===== src/rtl/sensor_board_scanner.sv =====
// sensor_board_scanner: scans the reed-switch matrix and publishes a
// debounced 32-bit board word for the memory manager (CPU addr 0x1001).
// Ports: clock, reset (async, active-low), enable, colSense[COLS] (active-low),
//        rowDrive[ROWS] (one-hot active-low), sensorBoardOut[32],
//        frameValid, boardChanged, scanBusy.
// Optional macro SENSOR_SCAN_IRQ_EN adds irqClear (in) and scanIrq (out).
module sensor_board_scanner #(
    parameter int ROWS           = 8,
    parameter int COLS           = 4,
    parameter int SETTLE_CYCLES  = 50,
    parameter int DEBOUNCE_SCANS = 4
) (
    input  logic            clock,
    input  logic            reset,
    input  logic            enable,
    input  logic [COLS-1:0] colSense,
`ifdef SENSOR_SCAN_IRQ_EN
    input  logic            irqClear,
    output logic            scanIrq,
`endif
    output logic [ROWS-1:0] rowDrive,
    output logic [31:0]     sensorBoardOut,
    output logic            frameValid,
    output logic            boardChanged,
    output logic            scanBusy
);

    localparam int RW = (ROWS > 1) ? $clog2(ROWS) : 1;
    localparam int SW = $clog2(SETTLE_CYCLES + 1);
    localparam int DW = $clog2(DEBOUNCE_SCANS + 1);

    localparam logic [RW-1:0] LAST_ROW    = RW'(ROWS - 1);
    localparam logic [SW-1:0] SETTLE_LAST = SW'(SETTLE_CYCLES - 1);
    localparam logic [DW-1:0] DB_MAX      = DW'(DEBOUNCE_SCANS);

    typedef enum logic [1:0] {
        IDLE   = 2'd0,
        DRIVE  = 2'd1,
        SAMPLE = 2'd2,
        COMMIT = 2'd3
    } state_t;

    state_t          state, state_d;
    logic [RW-1:0]   row, row_d;
    logic [SW-1:0]   settle, settle_d;
    logic [DW-1:0]   stable, stable_d;
    logic [31:0]     cand, cand_d;
    logic [31:0]     prev, prev_d;
    logic [31:0]     board, board_d;
    logic [COLS-1:0] sync1, sync2;
    logic [COLS-1:0] sense;

    // Columns are asynchronous reed contacts; invert so present = 1.
    assign sense = ~sync2;

    always_ff @(posedge clock or negedge reset) begin
        if (!reset) begin
            state  <= IDLE;
            row    <= '0;
            settle <= '0;
            stable <= '0;
            cand   <= '0;
            prev   <= '0;
            board  <= '0;
            sync1  <= '1;
            sync2  <= '1;
        end else begin
            state  <= state_d;
            row    <= row_d;
            settle <= settle_d;
            stable <= stable_d;
            cand   <= cand_d;
            prev   <= prev_d;
            board  <= board_d;
            sync1  <= colSense;
            sync2  <= sync1;
        end
    end

    always_comb begin
        state_d      = state;
        row_d        = row;
        settle_d     = settle;
        stable_d     = stable;
        cand_d       = cand;
        prev_d       = prev;
        board_d      = board;
        rowDrive     = '1;
        frameValid   = 1'b0;
        boardChanged = 1'b0;
        unique case (state)
            IDLE: begin
                row_d    = '0;
                settle_d = '0;
                if (enable) state_d = DRIVE;
            end
            DRIVE: begin
                rowDrive[row] = 1'b0;
                settle_d      = settle + SW'(1);
                if (settle == SETTLE_LAST) begin
                    settle_d = '0;
                    state_d  = SAMPLE;
                end
            end
            SAMPLE: begin
                rowDrive[row] = 1'b0;
                cand_d[int'(row)*COLS +: COLS] = sense;
                // A disabled scan abandons the frame; prev/stable untouched.
                if (!enable) begin
                    state_d = IDLE;
                end else if (row == LAST_ROW) begin
                    state_d = COMMIT;
                end else begin
                    row_d   = row + RW'(1);
                    state_d = DRIVE;
                end
            end
            COMMIT: begin
                frameValid = 1'b1;
                if (cand == prev)
                    stable_d = (stable == DB_MAX) ? stable : stable + DW'(1);
                else
                    stable_d = DW'(1);
                if (stable_d >= DB_MAX && cand != board) begin
                    board_d      = cand;
                    boardChanged = 1'b1;
                end
                prev_d   = cand;
                row_d    = '0;
                settle_d = '0;
                state_d  = enable ? DRIVE : IDLE;
            end
            default: state_d = IDLE;
        endcase
    end

    assign sensorBoardOut = board;
    assign scanBusy       = (state != IDLE);

`ifdef SENSOR_SCAN_IRQ_EN
    // Set has priority over a coincident clear.
    always_ff @(posedge clock or negedge reset) begin
        if (!reset)
            scanIrq <= 1'b0;
        else if (boardChanged)
            scanIrq <= 1'b1;
        else if (irqClear)
            scanIrq <= 1'b0;
    end
`endif

endmodule


===== config.mk =====
export PLATFORM = asap7
export DESIGN_NAME = sensor_board_scanner
export DESIGN_NICKNAME = d
export VERILOG_FILES = /design/src/rtl/sensor_board_scanner.sv
export SDC_FILE = /design/constraint.sdc
export NUM_CORES = 1
export LEC_CHECK = 0
export ABC_AREA = 1
export BUFFER_PORTS_ARGS = -buffer_cell BUFx2_ASAP7_75t_R
export CORE_UTILIZATION = 30
export CORNER = BC
export CTS_CLUSTER_SIZE = 8
export DETAILED_ROUTE_END_ITERATION = 6
export HOLD_SLACK_MARGIN = 12.0
export PLACE_DENSITY = 0.46
export REMOVE_ABC_BUFFERS = 1
export SETUP_SLACK_MARGIN = 5.0
export SLEW_MARGIN = 20
export SYNTH_ARGS = -nofsm -noshare
export SYNTH_HDL_FRONTEND = slang
export SYNTH_SLANG_ARGS = --single-unit

===== constraint.sdc =====
# times in ps, capacitances in fF
create_clock -name clock -period 553 [get_ports clock]
set_input_delay 110.6 -clock clock [delete_from_list [all_inputs] [get_ports clock]]
set_output_delay 110.6 -clock clock [all_outputs]
set_load 10 [all_outputs]

Yosys cells after proc, flatten, opt, wreduce, memory -nomap -nowiden --
Cells that the tools add are included.
Storage, ports and cells: bits in latches 0, RAM bits 0, logic and storage cells 64, input port bits 7, ROM bits 0, register bits 118, memories 0, output and inout bits 43
Operators by class: magnitude comparators 3, mux-type cells 21, eq/ne operators 12, multiply operators 0, shift-type cells 2, bitwise gates (word level) 2, div/mod/pow operators 0, $add $sub $neg 4, reductions and logical operators 11
Operator list (number):
- negation 5 -> 33 bit | 1
- variable shift 4 x 33 -> 32 bit, first input constant | 1
- indexed part select 4 x 33 -> 32 bit | 1
- bitwise mux 32 bit | 1
- equality test 32 bit | 1
- inequality test 32 bit | 1
- two-way mux 3 bit | 5
- one-hot mux 6 bit (2 select lines) | 1
- two-way mux 2 bit | 4
- two-way mux 8 bit | 1
- inequality test 2 bit, second input constant | 4
- NOT 8 bit | 1
- one-hot mux 2 bit (4 select lines) | 1
- adder 3 x 1 -> 3 bit, second input constant | 2
- adder 6 x 1 -> 6 bit, second input constant | 1
- equality test 3 bit, second input constant | 2
- equality test 6 bit, second input constant | 1
- two-way mux 6 bit | 1
- one-hot mux 3 bit (2 select lines) | 1
- nonzero test 2 bit | 3
- two-way mux 1 bit | 5
- equality test 2 bit, second input constant | 2
- < comparator 3 x 4 -> 1 bit, second input constant | 1
- NOT 4 bit | 1
- other kinds (9) | 12

Depth between registers and ports, before layout --
Gate-level depths: netlist (run 1).
word-level depth 8, gate-level depth with buffers 10, gate-level depth less buffers 9

Worst setup path after synthesis (run 1) --
No wires, ideal clock.
path kind reg-to-output, start point register cand[28], end point output port boardChanged, arrival 207.2 ps, path buffers 1, data required time 442.4 ps, cell stages (with the launch flop) 10, setup slack 235.2 ps, cells stage by stage DFFASRHQNx1 -> XOR2x2 -> NOR2x1 -> AND2x4 -> NAND2x2 -> NOR2x2 -> NAND2x2 -> INVx6 -> BUFx12f -> NOR2x1
On the way: word-level cells in the longest chain between the ends 7, elaborated cells between the ends (all ways) 8, those cells by class 1 x order compare; 2 x eq/ne; 4 x mux; 1 x reduce/logical
RTL lines:
- start, declared | RTL line 47 | logic [31:0] cand, cand_d;
- start signal, assigned | RTL line 72 | cand <= cand_d;
- equality test 32 bit | RTL line 120 | if (cand == prev)
- two-way mux 3 bit | RTL line 120
- two-way mux 3 bit | RTL line 91 | unique case (state)
- greater-or-equal comparator 3 bit | RTL line 124 | if (stable_d >= DB_MAX && cand != board) begin
- logical AND 1 bit (*) | RTL line 124
- two-way mux 1 bit (*) | RTL line 124
- two-way mux 1 bit (*) | RTL line 91
- end, declared | RTL line 24 | output logic boardChanged,
Every way passes the cells marked *; elsewhere a longest branch is shown, timed or not. The select of a mux whose other input is x is not followed.

Worst setup path after layout (run 1) --
start point register state[0], end point output port rowDrive[2]
On the way: word-level cells in the longest chain between the ends 3, elaborated cells between the ends (all ways) 4, those cells by class 2 x eq/ne; 1 x mux; 1 x reduce/logical
RTL lines:
- start, declared | RTL line 43 | state_t state, state_d;
- start signal, assigned | RTL line 68 | state <= state_d;
- equality test 2 bit or equality test 2 x 1 -> 1 bit (tied branches) | RTL line 91
- OR reduction 2 bit (no source line) (*)
- two-way mux 8 bit (*)
- end, declared | RTL line 21 | output logic [ROWS-1:0] rowDrive,
Every way passes the cells marked *; elsewhere a longest branch is shown, timed or not.

==> results of run 1 <==
[metrics by stage]
step / cells / utilization
detailed placement: 985 / 0.337
global route: 1019 / 0.355
finish: 1019 / 0.355
CTS: 1017 / 0.353
floorplan: 796 / -
global placement: 985 / 0.337
[cell usage after synthesis, drive strengths merged (2+ instances only)]
library cell  instances
AND2                  8
AND3                  8
AO21                 72
AO32                  2
BUF                  21
DFFASRHQN           118
INV                 103
NAND2                93
NAND3                35
NOR2                116
NOR3                  2
OA21                  5
OAI21                34
XNOR2                29
XOR2                 47
[registers in the layout, summed over array words and instances (netlist names)]
name,flops
sync2,4
settle,6
prev,32
row,3
sensorBoardOut,32
sync1,4
cand,32
state,2
stable,3
[cell families (layout without fill, tap and decap cells)]
logic type,after synthesis,in the layout,share of synthesized area
buffers and inverters,124,190,0.0697
flip-flops,118,118,0.426
AO/OA/AOI/OAI,117,117,0.110
AND/OR/NAND/NOR,264,264,0.270
other,1,118,0.000417
XOR/XNOR,76,76,0.124
[metal layers]
metal  share of wire  track usage
M2              0.44        0.144
M3              0.50        0.118
M4             0.044       0.0160
M5             0.016       0.0132
M6                 0            0
M7                 0            0
[placed cells by master (no fill, tap or decap), types with 16 or more instances in the layout]
master,synthesis,final
AO21x1,72,72
BUFx10,0,16
BUFx2,9,51
DFFASRHQNx1,118,118
INVx1,99,99
NAND2x1,59,59
NAND2x2,34,34
NAND3x1,34,34
NOR2x1,113,113
OAI21x1,34,34
TIEHIx1,1,118
XNOR2x1,21,21
XOR2x1,38,38
[area by class of cell]
class                   instances  area [sq um]
fillers                      1656           221
multi-input cells             457          52.9
inverters                     103          4.62
flip-flops and latches        118          44.7
clock inverters                 5         0.365
well taps                     136          3.97
clock buffers                  27          5.10
repair buffers                 55          4.58
tie cells                     118          5.16
[power groups by stage]
stage	sequential (mW)	clock [mW]	combinational [mW]
after floorplan	0.212	0	0.0566
after global placement	0.213	0	0.0720
after detailed placement	0.213	0	0.0723
after CTS	0.209	0.403	0.0724
after global routing	0.209	0.413	0.0781
final	0.209	0.397	0.0739
[path summary, 6_finish.rpt]
kind	start	to	slack [ps]	depth (start not counted)
worst min register to register	sync1[0]$_DFF_PN1_	sync2[0]$_DFF_PN1_	31	1
max in group asynchronous	reset	sync1[0]$_DFF_PN1_	404	3
worst max-delay path	state[0]$_DFFE_PN0P_	rowDrive[2]	159	6
min in group asynchronous	reset	row[1]$_DFFE_PN0P_	49	1
worst min-delay path	sync1[0]$_DFF_PN1_	sync2[0]$_DFF_PN1_	31	1
worst max register to register	cand[19]$_DFFE_PN0P_	sensorBoardOut[4]$_DFFE_PN0P_	276	8
==> impl_metrics.csv, run 1 <==
group,metric,value,unit
placement,dp_slack,224,ps
worst_setup_path,cp.arrival,283,ps
worst_setup_path,end_kind,"primary output",
die,coreArea,342,sq um
yosys,ys_types,34,
sta,rsz0062_at_grt,"false",
power,switching_power,0.197,mW
route,drtAntennaViolNets,0,
worst_setup_path,path_class,"register to primary output",
sta,setup_ws,159,ps
worst_setup_path,required,442,ps
power,leakage,62.4,nW
job,drv_cap,0,
yosys,synthTopCellsByArea,"DFFASRHQNx1 43%, NOR2x1 9.4%, XOR2x1 6.3%",
route,wl_per_cell,2.02,microns
route,firstDrtPassIters,3,
worst_setup_path,cpPeakStageDelay,51,ps
placement,post_dp_cell_area,115,sq um
route,m3_wirelength,1.03,mm
route,dr_wl_m4,90,microns
layout,finalInstanceArea,121,sq um
clock_network,tritoncts,"done",
clock_network,htreeDepth,4,
power,switching_share,0.289,
route,drt-m2-wl,909,microns
power,ir_worst_vdd,2.42,mV
yosys,synth_area,105,sq um
route,via_count,6079,
worst_setup_path,crit_buf_inv,3,
route,drt_wl_total,2.06,mm
yosys,synthArstFlopShare,1.00,
clock_network,clk_pin_slew,11,ps
placement,gp_congestion,0.528,
sta,slew_headroom,0.406,
die,die_w,20.7,microns
worst_setup_path,crit_path_start_kind,"register",
sta,fin_crit,394,ps
yosys,syn_inst,700,
power,cellPowerDensity,5600,nW/um^2
layout,layout.nets,877,
route,viasPerCell,5.97,
power,seq_power_share,0.307,
global_routing,grt_pass1_vias,5611,
global_routing,grt_max_degree,80,
worst_setup_path,cp_max_fo,13,
sta,fin_skew,4.12,ps
worst_setup_path,slowest_stage,"DFFASRHQNx1",
placement,dp_hpwl,1.40,mm
sta,timing.final.crit_share,0.712,
power,intPower,0.483,mW
die,die_height,20.7,microns
sta,whs,31.4,ps
yosys,ys_seq_elements,118,
global_routing,grt_pass1_wl,3.14,mm
power,total_power,0.680,mW
yosys,synthFlopType,"DFFASRHQNx1",
layout,diodes,0,
global_routing,grt_overflow,0,
clock_network,postCtsSetupBuffers,0,
clock_network,holdBufCountCts,0,
yosys,synth_area_leader_cell,"DFFASRHQNx1",
die,num_rows,68,
sta,max_slew.worst_pin.slew,190,ps
power,p_clk_frac,0.584,
power,combPwrFrac,0.109,
layout,syn2layout_area_growth,15.6,%
route,dr.first_iter.drc_count,137,
yosys,ys_seq_area_frac,0.426,
layout,drive_above_1_share,0.182,
sta,hold_violations,0,
worst_hold_path,hp-class,"register to register",
clock_network,cts_resized,0,
clock_network,clkLatencyLatePin,63,ps
placement,io_buffer_count,49,
sta,setup-violations-final,0,
outcome,status,"completed",
clock_network,numClockSinks,118,
sta,max_freq,2540,MHz
worst_setup_path,crit_chain,"INVx2 > NOR2x1 > INVx1 > NAND2x2 > NAND2x1 > BUFx2",
yosys,syn_area_per_cell,0.150,sq um
worst_setup_path,critPathTopFamily,"simple AND/OR/NAND/NOR gates",
yosys,yosys_warnings,1,
yosys,synth_top_area_frac,0.426,
route,drc_errors,0,
die,pin_count,50,
sta,fin_setup_tns,0,ps
sta,maxSlewViolCount,0,
clock_network,cts_made_buffers,17,
global_routing,grt_util_all_layers,0.0597,
die,start_util,0.307,
clock_network,clockRootBuffer,"BUFx4",
die,dieArea,429,sq um
clock_network,max-clock-path-buffers,2,
Note: power is estimated with default switching activity, not from simulation.
==> inputs of run 2 (changes only) <==
==> constraint.sdc (replaced) <==
# times in ps, capacitances in fF
create_clock -name clock -period 370 [get_ports clock]
set_input_delay 74 -clock clock [delete_from_list [all_inputs] [get_ports clock]]
set_output_delay 74 -clock clock [all_outputs]
set_load 10 [all_outputs]
==> run 2 against run 1 <==
Against the previous run: final area is 0.37% higher; combinational power grew 47%; non-clock buffer count grew 12; hold slack got worse by 14 ps; clock skew rose by 1.5 ps; first-iteration DRC count rose by 37%; power is 45% higher; highest routed layer unchanged.
==> impl_metrics.csv, run 2 (same netlist as run 1, synthesis figures left out) <==
group,metric,value,unit
clock_network,tritoncts,"done",
sta,setup-violations-final,0,
route,dr.first_iter.drc_count,188,
placement,io_buffer_count,49,
die,die_w,20.7,microns
global_routing,globalRoutem4Util,0.0176,
global_routing,grt-busiest-layer,"M2",
sta,hold_violations,0,
sta,setup_ws,22.4,ps
sta,fin_crit,348,ps
route,via_count,6116,
worst_setup_path,r2r_slack,95,ps
global_routing,use_m3,0.120,
clock_network,max-clock-path-buffers,2,
die,pin_count,50,
clock_network,cts_made_buffers,17,
layout,regArea,44.7,sq um
placement,post_dp_cell_area,116,sq um
die,start_util,0.307,
layout,syn2layout_area_growth,16.1,%
clock_network,clk_pin_slew,12,ps
worst_setup_path,cp_max_fo,33,
layout,final_cell_mix,"118 x DFFASRHQNx1, 118 x TIEHIx1, 112 x NOR2x1",
placement,dp_slack,80.1,ps
power,leakage,63.4,nW
power,ir_worst_vdd,2.92,mV
route,drt_wl_total,2.06,mm
sta,fin_skew,5.66,ps
route,drtAntennaViolNets,0,
worst_setup_path,critPathTopFamily,"simple AND/OR/NAND/NOR gates",
job,drv_cap,0,
global_routing,grt_overflow,0,
route,wl_per_cell,2.00,microns
power,seq_power_share,0.316,
die,num_rows,68,
worst_setup_path,slowest_stage,"DFFASRHQNx1",
layout,final_cell_count_no_fill,1031,
clock_network,clockRootBuffer,"BUFx4",
global_routing,grt_pass1_wl,3.15,mm
route,firstDrtPassIters,3,
clock_network,clkLatencyLatePin,64,ps
layout,multi_input_area,53.0,sq um
power,cellPowerDensity,8100,nW/um^2
route,drc_errors,0,
power,switching_share,0.326,
layout,fin_util,0.356,
global_routing,grt_max_degree,66,
worst_hold_path,hp-class,"input port to asynchronous set/reset pin",
power,intPower,0.665,mW
clock_network,htreeDepth,4,
global_routing,m2_usage,0.143,
global_routing,grt_util_all_layers,0.0601,
die,dieArea,429,sq um
sta,fin_setup_tns,0,ps
layout,fillCellCount,1736,
placement,placed_cells,987,
layout,diodes,0,
placement,gp_congestion,0.531,
worst_setup_path,crit_path_start_kind,"register",
worst_setup_path,end_kind,"primary output",
layout,finalInstanceArea,122,sq um
worst_setup_path,cp.arrival,274,ps
sta,maxSlewViolCount,0,
die,coreArea,342,sq um
sta,timing.final.crit_share,0.940,
die,die_height,20.7,microns
clock_network,numClockSinks,118,
sta,rsz0062_at_grt,"false",
sta,max_slew.worst_pin.slew,177,ps
route,viasPerCell,5.93,
worst_setup_path,crit_chain,"XNOR2x1 > NAND2x1 > NOR3x1 > NAND2x1 > NOR2x1 > NAND2x2 > INVx8 > NOR2x1 > BUFx3",
worst_setup_path,path_class,"register to primary output",
sta,max_freq,2880,MHz
sta,slew_headroom,0.448,
power,combPwrFrac,0.110,
power,p_clk_frac,0.573,
worst_setup_path,cpPeakStageDelay,55,ps
layout,drive_above_1_share,0.194,
worst_setup_path,required,296,ps
power,switching_power,0.321,mW
worst_setup_path,crit_buf_inv,2,
outcome,status,"completed",
layout,layout.nets,889,
global_routing,grt_pass1_vias,5622,
placement,dp_hpwl,1.43,mm
run 2: cell count changes in the layout (fill, tap and decap cells not counted):
cell     previous run  this run
NOR2x1            113       112
BUFx3               5        14
INVx8               0         1
INVx5               0         6
BUFx6f              0         2
BUFx12              5         3
INVx3               5         2
BUFx8               2         0
INVx4               0         4
BUFx16f             2         0
INVx6               1         0
NOR2x2              3         4
run 2: worst paths after layout:
path / cells after the start / from / to
min in group clock: 2 / colSense[0] / sync1[0]$_DFF_PN1_
setup reg to reg: 9 / state[1]$_DFFE_PN0P_ / sensorBoardOut[9]$_DFFE_PN0P_
setup / recovery: 9 / cand[25]$_DFFE_PN0P_ / boardChanged
max in group asynchronous: 2 / reset / sensorBoardOut[19]$_DFFE_PN0P_
hold reg to reg: 1 / sync1[2]$_DFF_PN1_ / sync2[2]$_DFF_PN1_
hold / removal: 1 / reset / row[2]$_DFFE_PN0P_
run 2: power groups by stage:
stage	clock (mW)	combinational, mW	sequential, mW
after global routing	0.590	0.115	0.313
after detailed placement	0	0.108	0.318
after floorplan	0	0.0845	0.317
final	0.566	0.109	0.312
after global placement	0	0.108	0.319
after CTS	0.575	0.109	0.312
run 2: layer usage:
layer  share of wire  routed length [microns]  up-vias
M7                 0                        0        -
M1                 -                        -     2313
M2              0.43                      885     3569
M3              0.50                     1040      194
M6                 0                        0        0
M5             0.018                       36        0
M4             0.048                       98       40
run 2: what timing repair did:
item                                   in CTS  in global routing
endpoints found under the hold margin       4                  0
setup buffers                               0                  8
gates resized for setup                     0                  4
setup endpoints to repair                   0                  9
hold buffers                                4                  0
run 2: through the flow:
step	power (mW)	hold slack (ps)
floorplan	0.401	30.8
global placement	0.427	30.9
global route	1.02	16.0
CTS	0.997	19.0
detailed placement	0.427	31.1
finish	0.987	17.3
run 2: cell type report:
class | instances | share of cell area
inverters | 103 | 0.0382
flip-flops and latches | 118 | 0.367
clock buffers | 20 | 0.0334
well taps | 136 | 0.0325
tie cells | 118 | 0.0423
clock inverters | 12 | 0.00909
repair buffers | 67 | 0.0429
multi-input cells | 457 | 0.435
==> inputs of run 3 (changes only) <==
==> constraint.sdc (replaced) <==
# times in ps, capacitances in fF
create_clock -name clock -period 370 [get_ports clock]
set_input_delay 74 -clock clock [delete_from_list [all_inputs] [get_ports clock]]
set_output_delay 74 -clock clock [all_outputs]
set_load 2 [all_outputs]
==> run 3 against run 2 <==
Against the previous run: critical path depth down 3; highest routed layer unchanged; die area is the same; count of clock-buffer cells in the layout up 6.
==> impl_metrics.csv, run 3 (same netlist as run 1, synthesis figures left out) <==
group,metric,value,unit
power,switching_share,0.281,
clock_network,clockRootBuffer,"BUFx4",
route,dr.first_iter.drc_count,90,
placement,placed_cells,986,
clock_network,tritoncts,"done",
power,combPwrFrac,0.098,
worst_setup_path,slowest_stage,"DFFASRHQNx1",
clock_network,clkLatencyLatePin,62,ps
sta,hold_violations,0,
layout,fin_util,0.355,
route,wl_per_cell,2.02,microns
route,drc_errors,0,
die,die_w,20.7,microns
worst_setup_path,cp.depth,6,
worst_setup_path,startpoint,"state[0]$_DFFE_PN0P_",
route,drt_wl_total,2.07,mm
layout,diodes,0,
power,seq_power_share,0.310,
global_routing,grt_pass1_wl,3.19,mm
layout,fillCellCount,1700,
worst_hold_path,hp-class,"input port to register",
global_routing,grt_max_degree,71,
layout,layout.nets,880,
worst_setup_path,cp_max_fo,13,
sta,setup-violations-final,0,
sta,max_freq,2900,MHz
sta,timing.final.crit_share,0.932,
power,intPower,0.724,mW
worst_setup_path,end_kind,"primary output",
worst_setup_path,cp.arrival,271,ps
clock_network,numClockSinks,118,
route,drtAntennaViolNets,0,
worst_setup_path,critPathTopFamily,"simple AND/OR/NAND/NOR gates",
worst_setup_path,cpPeakStageDelay,51,ps
sta,slew_headroom,0.245,
clock_network,cts_made_buffers,17,
worst_setup_path,r2r_end,"sensorBoardOut[4]$_DFFE_PN0P_",
layout,final_cell_mix,"118 x DFFASRHQNx1, 118 x TIEHIx1, 113 x NOR2x1",
worst_setup_path,r2r-start,"cand[19]$_DFFE_PN0P_",
power,leakage,62.1,nW
global_routing,grt_pass1_vias,5690,
worst_setup_path,crit_end,"rowDrive[1]",
die,pin_count,50,
sta,max_slew.worst_pin.slew,242,ps
worst_setup_path,required,296,ps
clock_network,clk_pin_slew,11,ps
worst_setup_path,r2r_slack,94,ps
clock_network,cts_resized,0,
power,switching_power,0.283,mW
worst_setup_path,path_class,"register to primary output",
layout,syn2layout_area_growth,15.5,%
worst_setup_path,r2r_cells,8,
global_routing,grt_util_all_layers,0.0605,
sta,rsz0062_at_grt,"false",
route,firstDrtPassIters,3,
route,viasPerCell,5.94,
die,coreArea,342,sq um
job,drv_cap,0,
sta,maxSlewViolCount,0,
sta,fin_skew,3.57,ps
clock_network,htreeDepth,4,
power,ir_worst_vdd,2.78,mV
placement,gp_congestion,0.532,
die,die_height,20.7,microns
power,cellPowerDensity,8300,nW/um^2
placement,dp_hpwl,1.41,mm
die,dieArea,429,sq um
outcome,status,"completed",
die,num_rows,68,
worst_setup_path,crit_path_start_kind,"register",
clock_network,max-clock-path-buffers,2,
die,start_util,0.307,
power,p_clk_frac,0.591,
route,via_count,6063,
layout,final_cell_count_no_fill,1021,
layout,regArea,44.7,sq um
layout,multi_input_area,52.9,sq um
sta,fin_crit,345,ps
placement,io_buffer_count,49,
global_routing,grt_overflow,0,
worst_setup_path,crit_buf_inv,3,
worst_setup_path,crit_chain,"INVx2 > NOR2x1 > INVx1 > NAND2x2 > NAND2x1 > BUFx2",
layout,drive_above_1_share,0.184,
[run 3: cell count changes in the layout (fill, tap and decap cells not counted), sizes merged]
cell	before	now
BUF	87	84
INV	115	108
[run 3: cell type report]
type | instances | area share
multi-input cells | 457 | 0.436
flip-flops and latches | 118 | 0.369
tie cells | 118 | 0.0426
clock buffers | 26 | 0.0420
inverters | 103 | 0.0381
repair buffers | 58 | 0.0365
well taps | 136 | 0.0327
clock inverters | 5 | 0.00301
[run 3: how the worst min path moves through the flow]
stage	slack [ps]	endpoint	startpoint	cells after the start
floorplan	31	sync2[0]$_DFF_PN1_	sync1[0]$_DFF_PN1_	1
global placement	31	sync2[1]$_DFF_PN1_	sync1[1]$_DFF_PN1_	1
detailed placement	31	sync2[1]$_DFF_PN1_	sync1[1]$_DFF_PN1_	1
CTS	19	sync1[3]$_DFF_PN1_	colSense[3]	2
global route	19	sync1[0]$_DFF_PN1_	colSense[0]	2
finish	22	sync1[1]$_DFF_PN1_	colSense[1]	2
[run 3: timing repair]
action,CTS,global route
setup buffers,0,0
endpoints found under the hold margin,4,0
endpoints found under the setup margin,0,0
hold buffers,4,0
[run 3: through the flow]
stage | hold slack (ps) | instance area, sq um | setup TNS, ps | setup WS (ps) | total power [mW]
floorplan | 30.8 | 107 | -19.3 | -19.3 | 0.391
CTS | 19.1 | 121 | 0 | 22.1 | 1.02
detailed placement | 31.3 | 116 | 0 | 90.2 | 0.417
global route | 18.7 | 121 | 0 | 11.1 | 1.04
finish | 22.2 | 121 | 0 | 25.2 | 1.01
global placement | 31.0 | 116 | 0 | 90.5 | 0.417
[run 3: layer usage]
layer  GRT usage  up-vias  wire length (microns)
M4        0.0167       38                     98
M3         0.122      198                   1040
M2         0.144     3533                    897
M7             0        -                      0
M1             -     2294                      -
M6             0        0                      0
M5        0.0133        0                     32
[run 3: power by group through the flow]
stage	logic [mW]	clock network, mW	registers (mW)
after detailed placement	0.0985	0	0.318
after floorplan	0.0745	0	0.317
final	0.0989	0.595	0.312
after global placement	0.0986	0	0.319
after global routing	0.105	0.618	0.313
after CTS	0.0997	0.604	0.312
